[src/rtl/showcase0_result_fifo.sv]
// Result buffer for the Showcase0 datapath: a small FIFO holding each sum word
// together with its six comparison flags, plus running statistics on everything
// accepted at the input (sum accumulator, sticky carry flag, cmp_5 hit counter).
module showcase0_result_fifo #(
  parameter int DATA_WIDTH = 32,
  parameter int DEPTH      = 4,
  parameter int CNT_WIDTH  = 16
) (
  input  logic                         clk,
  input  logic                         rst,
  input  logic [DATA_WIDTH-1:0]        din_data,
  input  logic [5:0]                   din_flags,
  input  logic                         din_vld,
  output logic                         din_rd,
  output logic [DATA_WIDTH-1:0]        dout_data,
  output logic [5:0]                   dout_flags,
  output logic                         dout_vld,
  input  logic                         dout_rd,
  output logic [$clog2(DEPTH):0]       level,
  output logic [DATA_WIDTH-1:0]        acc,
  output logic                         acc_ovf,
  output logic [CNT_WIDTH-1:0]         eq_cnt
);

  localparam int AW = $clog2(DEPTH);
  localparam int LW = AW + 1;
  localparam int EW = DATA_WIDTH + 6;

  // Entry layout: flags in the top six bits, sum word below.
  logic [EW-1:0]         mem_q [DEPTH];

  logic [AW-1:0]         wr_ptr_q, wr_ptr_d;
  logic [AW-1:0]         rd_ptr_q, rd_ptr_d;
  logic [LW-1:0]         level_q, level_d;
  logic [DATA_WIDTH-1:0] acc_q, acc_d;
  logic                  acc_ovf_q, acc_ovf_d;
  logic [CNT_WIDTH-1:0]  eq_cnt_q, eq_cnt_d;

  logic                  wr_en;
  logic                  rd_en;
  logic [DATA_WIDTH:0]   sum;

  // Handshakes decode registered occupancy only; din_rd is additionally masked by reset.
  assign dout_vld = (level_q != '0);
  assign din_rd   = (level_q != LW'(DEPTH)) & ~rst;
  assign wr_en    = din_vld & din_rd;
  assign rd_en    = dout_vld & dout_rd;

  assign {dout_flags, dout_data} = mem_q[rd_ptr_q];
  assign level   = level_q;
  assign acc     = acc_q;
  assign acc_ovf = acc_ovf_q;
  assign eq_cnt  = eq_cnt_q;

  // Next-state for pointers, occupancy and statistics.
  always_comb begin
    // NOTE: every signal gets a default first so no path leaves it unassigned (no latches).
    wr_ptr_d  = wr_ptr_q;
    rd_ptr_d  = rd_ptr_q;
    level_d   = level_q;
    acc_d     = acc_q;
    acc_ovf_d = acc_ovf_q;
    eq_cnt_d  = eq_cnt_q;
    sum       = {1'b0, acc_q} + {1'b0, din_data};

    // DEPTH is a power of two, so pointer increments wrap naturally.
    if (wr_en) wr_ptr_d = wr_ptr_q + AW'(1);
    if (rd_en) rd_ptr_d = rd_ptr_q + AW'(1);

    unique case ({wr_en, rd_en})
      2'b10:   level_d = level_q + LW'(1);
      2'b01:   level_d = level_q - LW'(1);
      default: level_d = level_q;
    endcase

    if (wr_en) begin
      acc_d     = sum[DATA_WIDTH-1:0];
      acc_ovf_d = acc_ovf_q | sum[DATA_WIDTH];
      if (din_flags[5] && (eq_cnt_q != '1)) eq_cnt_d = eq_cnt_q + CNT_WIDTH'(1);
    end
  end

  // Control and statistics registers with synchronous reset.
  always_ff @(posedge clk) begin
    // NOTE: non-blocking assignments for all sequential state so every flop samples pre-edge values.
    if (rst) begin
      wr_ptr_q  <= '0;
      rd_ptr_q  <= '0;
      level_q   <= '0;
      acc_q     <= '0;
      acc_ovf_q <= 1'b0;
      eq_cnt_q  <= '0;
    end else begin
      wr_ptr_q  <= wr_ptr_d;
      rd_ptr_q  <= rd_ptr_d;
      level_q   <= level_d;
      acc_q     <= acc_d;
      acc_ovf_q <= acc_ovf_d;
      eq_cnt_q  <= eq_cnt_d;
    end
  end

  // Entry storage; writes only on an accepted input item.
  always_ff @(posedge clk) begin
    // NOTE: storage is deliberately not reset; dout is don't-care until level is nonzero.
    if (wr_en) mem_q[wr_ptr_q] <= {din_flags, din_data};
  end

endmodule

[config.mk]
export PLATFORM = asap7
export DESIGN_NAME = showcase0_result_fifo
export DESIGN_NICKNAME = d
export VERILOG_FILES = /design/src/rtl/showcase0_result_fifo.sv
export SDC_FILE = /design/constraint.sdc
export NUM_CORES = 1
export LEC_CHECK = 0
export BUFFER_PORTS_ARGS = -buffer_cell BUFx2_ASAP7_75t_R
export CAP_MARGIN = 20
export CORE_ASPECT_RATIO = 2
export CORE_MARGIN = 1
export CORE_UTILIZATION = 60
export CORNER = BC
export CTS_CLUSTER_DIAMETER = 10
export DETAILED_ROUTE_END_ITERATION = 12
export GPL_ROUTABILITY_DRIVEN = 0
export PLACE_DENSITY = 0.86
export SYNTH_ARGS = -nofsm -noshare
export SYNTH_HDL_FRONTEND = slang
export SYNTH_SLANG_ARGS = --single-unit
export TNS_END_PERCENT = 1
[constraint.sdc]
# times in ps, capacitances in fF
create_clock -name clk -period 320 [get_ports clk]
set_clock_uncertainty 10 [all_clocks]
set_input_delay 16 -clock clk [delete_from_list [all_inputs] [get_ports clk]]
set_output_delay 16 -clock clk [all_outputs]
set_load 1 [all_outputs]
==> results.toml, run 1 <==
[finish]
fillers = 1426
area_delta_synth_final_pct = 16.1
seqCellArea_um2 = 61.3
layout_common_cells = "BUFx2, AO21x1, DFFHQNx1"
multi_input_area_um2 = 97.7
fin_nets = 1721
n_antenna_cell = 0
drive_gt1_share_pct = 35.7
mostFrequentLayoutCell = "BUFx2"
post-route-util_pct = 70.8

[flow_run]
maxCapViolations = 0

[die]
rows = 88
die_w_um = 14.0
die_y_um = 26.0
core_um2 = 284
fp.dieArea_um2 = 364
io_pins = 134
initial_core_util_pct = 61.0

[critical_path]
cp_max_fo = 4
cp_slowest_cell = "DFFHQNx1"
criticalPathCategory = "register to register"
crit_arrival_ps = 354
crit_path_end_kind = "register"
max_stage_delay_ps = 44
worstPathCellList = "INVx1, AND2x2, FAx1, INVx1, MAJx2, MAJx2, AO21x1, AO221x2, AO21x1, XOR2x2, AND3x1, OA21x2"
crit_path_start_kind = "register"
reg2reg_depth = 12
cp.required_ps = 363

[worst_hold_path]
hold_depth = 5
hold_path_class = "input port to register"

[detailed_routing]
ant_nets = 0
vias = 13144
drt_first_pass_iters = 4
post_drt_wl_per_cell_um = 2.06
wl_m2_um = 1170
wl_m3_um = 2130
vias_per_cell = 7.07
top_layer = "M5"
dr.first_iter.drc_count = 316
routed_wl_um = 3830
wl_m4_um = 368
drc = 0

[logic_synthesis]
syn_area_um2 = 173
ys_types = 48
synth_seq_cells = 210
ys_async_sr_fraction_pct = 0
synth_warnings = 1
seq_area_frac_synth_pct = 35.4
synth.net_count = 1481
synth_ff_type = "DFFHQNx1"
avgSynthCellArea_um2 = 0.120
syn_inst = 1438

[clocking]
cts_sinks = 210
clk-insertion-delay-late_ps = 63
cts_max_level = 1
cts_made_buffers = 12
cts_buffer_depth = 3
root_buffer = "BUFx8"
postCtsSetupRepairBufs = 0
clk_pin_slew_worst_paths_ps = 19
cts_tree = "done"

[sta]
fin_crit_ps = 311
slew-limit-headroom_pct = 66.1
fmax_mhz = 3220
setup_viol = 0
tightest_slew_ps = 108
final.setup.tns_ps = 0
rsz0062_at_grt = "false"
hold_viol_final = 0
layout_setup_ws_ps = 8.97
slew_viol_final = 0
fin_crit_sh_pct = 97.2
hold_slack_ps = 1.54

[power_and_ir_drop]
swShare_pct = 31.0
p_int_mw = 2.62
p_clk_share_pct = 21.2
power_mw = 3.80
power.share.combinational_pct = 36.5
peakVddDrop_v = 0.00573
powerDensity_mw_per_mm2 = 18900
seqPwrFrac_pct = 42.4
leakagePower_nw = 127
p_sw_mw = 1.18

[global_route]
grt_pass1_wl_um = 5920
grt.overflow.total = 0
grt_start_max_net_pins = 45
track_usage_pct = 12.4
grt_pass1_vias = 12583

[place]
dp_slack_ps = 7.83
hpwl_um = 2660
io_buffers = 133

[run_status]
outcome = "completed"
-- power by group through the flow --
stage	Sequential [mW]	Combinational, mW	Clock (mW)
floorplan	1.62	1.07	0
global placement	1.64	1.27	0
detailed placement	1.64	1.29	0
CTS	1.61	1.38	0.801
global route	1.62	1.44	0.826
finish	1.61	1.38	0.803
-- area by class of cell --
class                           count  area share (%)
Multi-Input combinational cell    976            48.7
Sequential cell                   210            30.5
Timing Repair Buffer              322            12.2
Inverter                          156            3.44
Tap cell                          176            2.56
Clock buffer                       18            2.40
Clock inverter                      2           0.269
-- synthesized netlist by cell type, types with 2 or more instances --
master | n | area [um^2]
OR3x1 | 34 | 2.97
OR4x1 | 4 | 0.408
AOI221x1 | 2 | 0.408
AND3x1 | 50 | 4.37
OAI21x1 | 15 | 1.75
OR2x2 | 15 | 1.31
AO21x1 | 275 | 24.1
AOI211x1 | 3 | 0.525
NAND3x1 | 5 | 0.802
AND2x2 | 64 | 5.60
NOR2x1 | 204 | 17.8
OA21x2 | 23 | 2.35
AND4x1 | 8 | 0.816
OA211x2 | 61 | 7.12
AND3x2 | 3 | 0.306
AO22x1 | 6 | 0.787
BUFx3 | 4 | 0.350
DFFHQNx1 | 210 | 61.2
NAND2x1 | 72 | 6.30
INVx1 | 151 | 6.60
INVx2 | 5 | 0.292
MAJx2 | 13 | 1.71
BUFx2 | 90 | 6.56
AO32x1 | 7 | 0.816
XOR2x2 | 10 | 1.60
XNOR2x2 | 45 | 7.22
OAI22x1 | 2 | 0.292
AOI21x1 | 17 | 1.98
AO221x1 | 17 | 2.48
AO31x2 | 5 | 1.17
-- registers in the layout, summed over array words and instances (netlist names), named ones only --
signal	cells
level	3
acc_ovf	1
acc	32
rd_ptr_q	2
wr_ptr_q	2
mem_q	152
eq_cnt	16
-- critical path, delay by kind of cell, from the launching register on --
| kind | cells | cell delay (ps) |
|---|---|---|
| DFF | 1 | 44 |
| xor gates and xnor gates | 1 | 28 |
| buffers and inverters | 2 | 24 |
| AOI/OAI and AO/OA | 4 | 90 |
| and+or+nand+nor | 2 | 37 |
| adders and majority gates | 3 | 65 |
-- layer usage --
layer / track usage [%] / vias up
M5: 3.62 / 0
M7: 0 / -
M4: 2.56 / 123
M2: 23.0 / 7024
M1: - / 5258
M6: 0 / 0
M3: 30.1 / 739
-- cell families after synthesis --
kind of cell,count (synthesis),share of synthesized area (%)
and+or+nand+nor,467,24.2
buffers and inverters,252,8.14
adders and majority gates,14,1.10
DFF,210,35.4
xor gates and xnor gates,57,5.30
AOI/OAI and AO/OA,438,25.8
-- stage by stage --
stage | instances | instance area (um^2)
after global placement | 1676 | 183
after CTS | 1860 | 201
final | 1860 | 201
after floorplan | 1438 | 173
after global routing | 1860 | 201
after detailed placement | 1676 | 183
-- path summary, 6_finish.rpt --
check	slack (ps)	start	to
max reg2reg	9	acc[0]$_SDFFE_PP0P_	acc[20]$_SDFFE_PP0P_
min reg2reg	34	acc_ovf$_SDFFE_PP0P_	acc_ovf$_SDFFE_PP0P_
max	9	acc[0]$_SDFFE_PP0P_	acc[20]$_SDFFE_PP0P_
min	2	din_data[0]	mem_q[2][0]$_DFFE_PP_
-- timing repair --
action,in CTS,in global routing
hold endpoints to repair,197,0
resized for setup,0,2
hold buffers,164,0
setup endpoints to repair,0,8
Power figures use the tool's default switching activity.
==> run 2, diff against run 1 <==
- CORE_MARGIN: 1 -> unset
- CORE_UTILIZATION: 60 -> 61
- CTS_BUF_LIST: unset -> BUFx8_ASAP7_75t_R
- PLACE_DENSITY: 0.86 -> 0.88
==> results.toml, run 2 (synthesis gave the netlist of run 1 again) <==
[global_route]
use_m4_pct = 2.67
grt_util_m3_pct = 31.0
m2_usage_pct = 24.1
grt.overflow.total = 0
grt_pass1_wl_um = 6030
grt_pass1_vias = 12637
track_usage_pct = 12.7
grt_start_max_net_pins = 50
busiest_layer = "M3"

[clocking]
clk_pin_slew_worst_paths_ps = 13
cts_sinks = 210
cts_max_level = 1
cts_made_buffers = 22
cts_buffer_depth = 3
cts_tree = "done"
clk-insertion-delay-late_ps = 62
root_buffer = "BUFx8"

[finish]
fillers = 1356
n_antenna_cell = 0
drive_gt1_share_pct = 36.1
top_register = "mem_q"
mostFrequentLayoutCell = "BUFx2"
fin_nets = 1729
post-route-util_pct = 72.4
layout_common_cells = "BUFx2, AO21x1, DFFHQNx1"
largest_reg_flops = 152
area_delta_synth_final_pct = 16.2

[die]
core_um2 = 278
io_pins = 134
fp.dieArea_um2 = 359
initial_core_util_pct = 62.3
die_y_um = 25.8
die_w_um = 13.9
rows = 87

[critical_path]
reg2reg_depth = 12
crit_buf_inv = 2
r2r-start = "acc[0]$_SDFFE_PP0P_"
crit_arrival_ps = 351
cp_slowest_cell = "DFFHQNx1"
r2r_end = "acc[20]$_SDFFE_PP0P_"
crit_path_end_kind = "register"
cp_max_fo = 4
worstPathCellList = "INVx1, AND2x2, FAx1, INVx1, MAJx2, MAJx2, AO21x1, AO221x2, AO21x1, XOR2x2, AND3x1, OA21x2"
max_stage_delay_ps = 42
cpLargestDelayFamily = "compound AO/OA/AOI/OAI gates"
criticalPathCategory = "register to register"
rrSetupSlack_ps = 11
cp.required_ps = 363
crit_path_start_kind = "register"

[detailed_routing]
vias = 13194
drt_first_pass_iters = 4
post_drt_wl_per_cell_um = 2.03
dr.first_iter.drc_count = 363
ant_nets = 0
vias_per_cell = 7.03
drc = 0
routed_wl_um = 3820

[sta]
hold_viol_final = 0
fin_crit_sh_pct = 96.4
rsz0062_at_grt = "false"
final.setup.tns_ps = 0
tightest_slew_ps = 141
fin_crit_ps = 309
layout_setup_ws_ps = 11.5
fmax_mhz = 3240
slew-limit-headroom_pct = 55.9
slew_viol_final = 0
setup_viol = 0

[place]
hpwl_um = 2650
io_buffers = 133
dp_slack_ps = 6.85

[worst_hold_path]
hold_depth = 4
worstHoldStart = "din_vld"
min_to = "acc[23]$_SDFFE_PP0P_"
hold_path_class = "input port to register"

[flow_run]
maxCapViolations = 0

[power_and_ir_drop]
powerDensity_mw_per_mm2 = 18800
peakVddDrop_v = 0.00477
leakagePower_nw = 126

[run_status]
outcome = "completed"
[run 2: how the worst max path moves through the flow]
stage / startpoint / to / slack, ps / cells past startpoint
3_3_place_gp: acc[0]$_SDFFE_PP0P_ / acc[20]$_SDFFE_PP0P_ / 11 / 12
6_report: acc[0]$_SDFFE_PP0P_ / acc[20]$_SDFFE_PP0P_ / 11 / 12
4_1_cts: acc[0]$_SDFFE_PP0P_ / acc[20]$_SDFFE_PP0P_ / 9 / 12
2_1_floorplan: acc[0]$_SDFFE_PP0P_ / acc[20]$_SDFFE_PP0P_ / 22 / 12
5_1_grt: acc[0]$_SDFFE_PP0P_ / acc[20]$_SDFFE_PP0P_ / 4 / 12
3_5_place_dp: acc[0]$_SDFFE_PP0P_ / acc[20]$_SDFFE_PP0P_ / 7 / 12
[run 2: report_power, final]
part	internal [mW]	switching, mW	leakage, nW
logic	0.786	0.594	89.6
clock network	0.431	0.354	4.84
registers	1.40	0.212	31.8
[run 2: metrics by stage]
step / power (mW) / instances / hold WS, ps / instance area (um^2)
2_1_floorplan: 2.70 / 1438 / 9.58 / 173
3_3_place_gp: 2.90 / 1672 / 25.6 / 183
3_5_place_dp: 2.92 / 1672 / 26.0 / 183
4_1_cts: 3.77 / 1876 / 1.07 / 201
5_1_grt: 3.88 / 1876 / 2.53 / 201
6_report: 3.78 / 1876 / 3.41 / 201
[run 2: timing repair]
action | in CTS | in global routing
endpoints found under the hold margin | 194 | 0
gates resized for setup | 0 | 1
setup buffers | 0 | 0
hold buffers | 164 | 0
endpoints found under the setup margin | 0 | 1
[run 2: worst min-delay path, stage by stage]
cell,delay (ps)
BUFx2,10
BUFx2,19
NAND2x1,18
AO221x1,22
[run 2: final cells by class]
class / count / area [um^2] / share of cell area [%]
tap: 174 / 5.07 / 2.52
timing repair buffer: 320 / 24.3 / 12.1
multi-input combinational: 976 / 97.7 / 48.6
sequential: 210 / 61.3 / 30.5
inverter: 156 / 6.90 / 3.43
clock inverter: 10 / 0.539 / 0.268
clock buffer: 30 / 5.25 / 2.61
[run 2: routing by layer]
| metal | share of wire (%) | vias up | wire length [um] |
|---|---|---|---|
| M1 | - | 5282 | - |
| M2 | 31 | 7008 | 1180 |
| M3 | 56 | 781 | 2140 |
| M4 | 9.8 | 123 | 375 |
| M5 | 3.2 | 0 | 123 |
| M6 | 0 | 0 | 0 |
| M7 | 0 | - | 0 |
==> run 3, diff against run 2 <==
- BUFFER_PORTS_ARGS: -buffer_cell BUFx2_ASAP7_75t_R -> -buffer_cell BUFx3_ASAP7_75t_R
- GPL_TIMING_DRIVEN: unset -> 1
==> results.toml, run 3 (synthesis gave the netlist of run 1 again) <==
[run_status]
outcome = "completed"

[sta]
fmax_mhz = 3220
slew_viol_final = 0
final.setup.tns_ps = 0
setup_viol = 0
hold_viol_final = 0
rsz0062_at_grt = "false"
fin_crit_sh_pct = 97.1
fin_crit_ps = 311
tightest_slew_ps = 101
slew-limit-headroom_pct = 68.3

[global_route]
grt_pass1_vias = 12759
grt.overflow.total = 0
track_usage_pct = 12.6
grt_pass1_wl_um = 6020
grt_start_max_net_pins = 63

[clocking]
cts_resized = 0
cts_sinks = 210
root_buffer = "BUFx8"
clk-insertion-delay-late_ps = 62
cts_made_buffers = 22
cts_tree = "done"
cts_buffer_depth = 3
cts_max_level = 1
clk_pin_slew_worst_paths_ps = 13

[critical_path]
reg2reg_depth = 12
cp.required_ps = 364
criticalPathCategory = "register to register"
cp_max_fo = 4
crit_arrival_ps = 354
crit_path_end_kind = "register"
crit_path_start_kind = "register"

[die]
fp.dieArea_um2 = 359
die_y_um = 25.8
core_um2 = 278
initial_core_util_pct = 62.3
die_w_um = 13.9
rows = 87
io_pins = 134

[detailed_routing]
vias_per_cell = 7.06
drt_first_pass_iters = 4
drc = 0
ant_nets = 0
post_drt_wl_per_cell_um = 2.03
routed_wl_um = 3810
dr.first_iter.drc_count = 218
vias = 13247

[place]
hpwl_um = 2630
place_area_um2 = 185
io_buffers = 133

[worst_hold_path]
hold_path_class = "input port to register"
hold_depth = 5

[power_and_ir_drop]
swShare_pct = 30.9
peakVddDrop_v = 0.00497
powerDensity_mw_per_mm2 = 18700
p_clk_share_pct = 19.8
power.share.combinational_pct = 37.6
p_int_mw = 2.62
seqPwrFrac_pct = 42.6
p_sw_mw = 1.17
leakagePower_nw = 129

[finish]
fillers = 1276
final_area_um2 = 203
top_register = "mem_q"
layout_common_cells = "AO21x1, DFFHQNx1, NOR2x1"
n_antenna_cell = 0
fin_nets = 1731
area_delta_synth_final_pct = 17.3
mostFrequentLayoutCell = "AO21x1"
drive_gt1_share_pct = 36.0
largest_reg_flops = 152

[flow_run]
maxCapViolations = 0
[run 3: cell types whose count changed in the layout (fill, tap and decap cells not counted), sizes merged]
| cell | change |
|---|---|
| BUF | -1 |
| CKINVDC | +1 |
[run 3: metrics by stage]
stage / worst slack, ps / cells / util (%) / total power [mW] / hold WS, ps
floorplan: 22.1 / 1438 / - / 2.70 / 9.58
global placement: 10.1 / 1671 / 66.6 / 2.95 / 23.7
detailed placement: 6.57 / 1671 / 66.6 / 2.97 / 23.6
CTS: 10.5 / 1876 / 73.0 / 3.78 / 0.130
global route: 0.957 / 1876 / 73.0 / 3.88 / 0.955
finish: 9.39 / 1876 / 73.0 / 3.79 / 2.72
[run 3: layout make-up]
class                           count  area, um^2  area share, %
Timing Repair Buffer              322        26.4           13.0
Multi-Input combinational cell    976        97.7           48.1
Clock buffer                       27        4.72           2.33
Clock inverter                     11       0.875          0.431
Inverter                          156        6.90           3.40
Tap cell                          174        5.07           2.50
Sequential cell                   210        61.3           30.2
[run 3: routing by layer]
metal,routed length (um),global-route usage (%),vias to the layer above
M6,2,0,0
M5,127,3.31,2
M4,361,2.74,116
M1,-,-,5284
M7,0,0,-
M3,2140,30.6,720
M2,1180,23.7,7125
[run 3: path summary, 6_finish.rpt]
check / start / to / slack, ps
worst max-delay path: acc[0]$_SDFFE_PP0P_ / acc[20]$_SDFFE_PP0P_ / 9
worst min-delay path: din_data[5] / mem_q[2][5]$_DFFE_PP_ / 3
worst max register to register: acc[0]$_SDFFE_PP0P_ / acc[20]$_SDFFE_PP0P_ / 9
worst min register to register: acc_ovf$_SDFFE_PP0P_ / acc_ovf$_SDFFE_PP0P_ / 34
[run 3: critical path, stage by stage (launching register included)]
cell,delay [ps]
DFFHQNx1,42
INVx1,13
AND2x2,19
FAx1,21
INVx1,11
MAJx2,22
MAJx2,21
AO21x1,19
AO221x1,34
AO21x1,27
XOR2x2,29
AND3x1,18
OA21x2,15
[run 3: what timing repair did]
item	4_1_cts	5_1_grt
hold buffers	167	0
setup buffers	0	0
endpoints found under the hold margin	206	0
[run 3: power groups by stage]
stage               logic [mW]  registers (mW)  clock network [mW]
floorplan                 1.07            1.62                   0
global placement          1.31            1.64                   0
detailed placement        1.32            1.64                   0
CTS                       1.42            1.61               0.749
global route              1.48            1.63               0.775
finish                    1.43            1.61               0.750
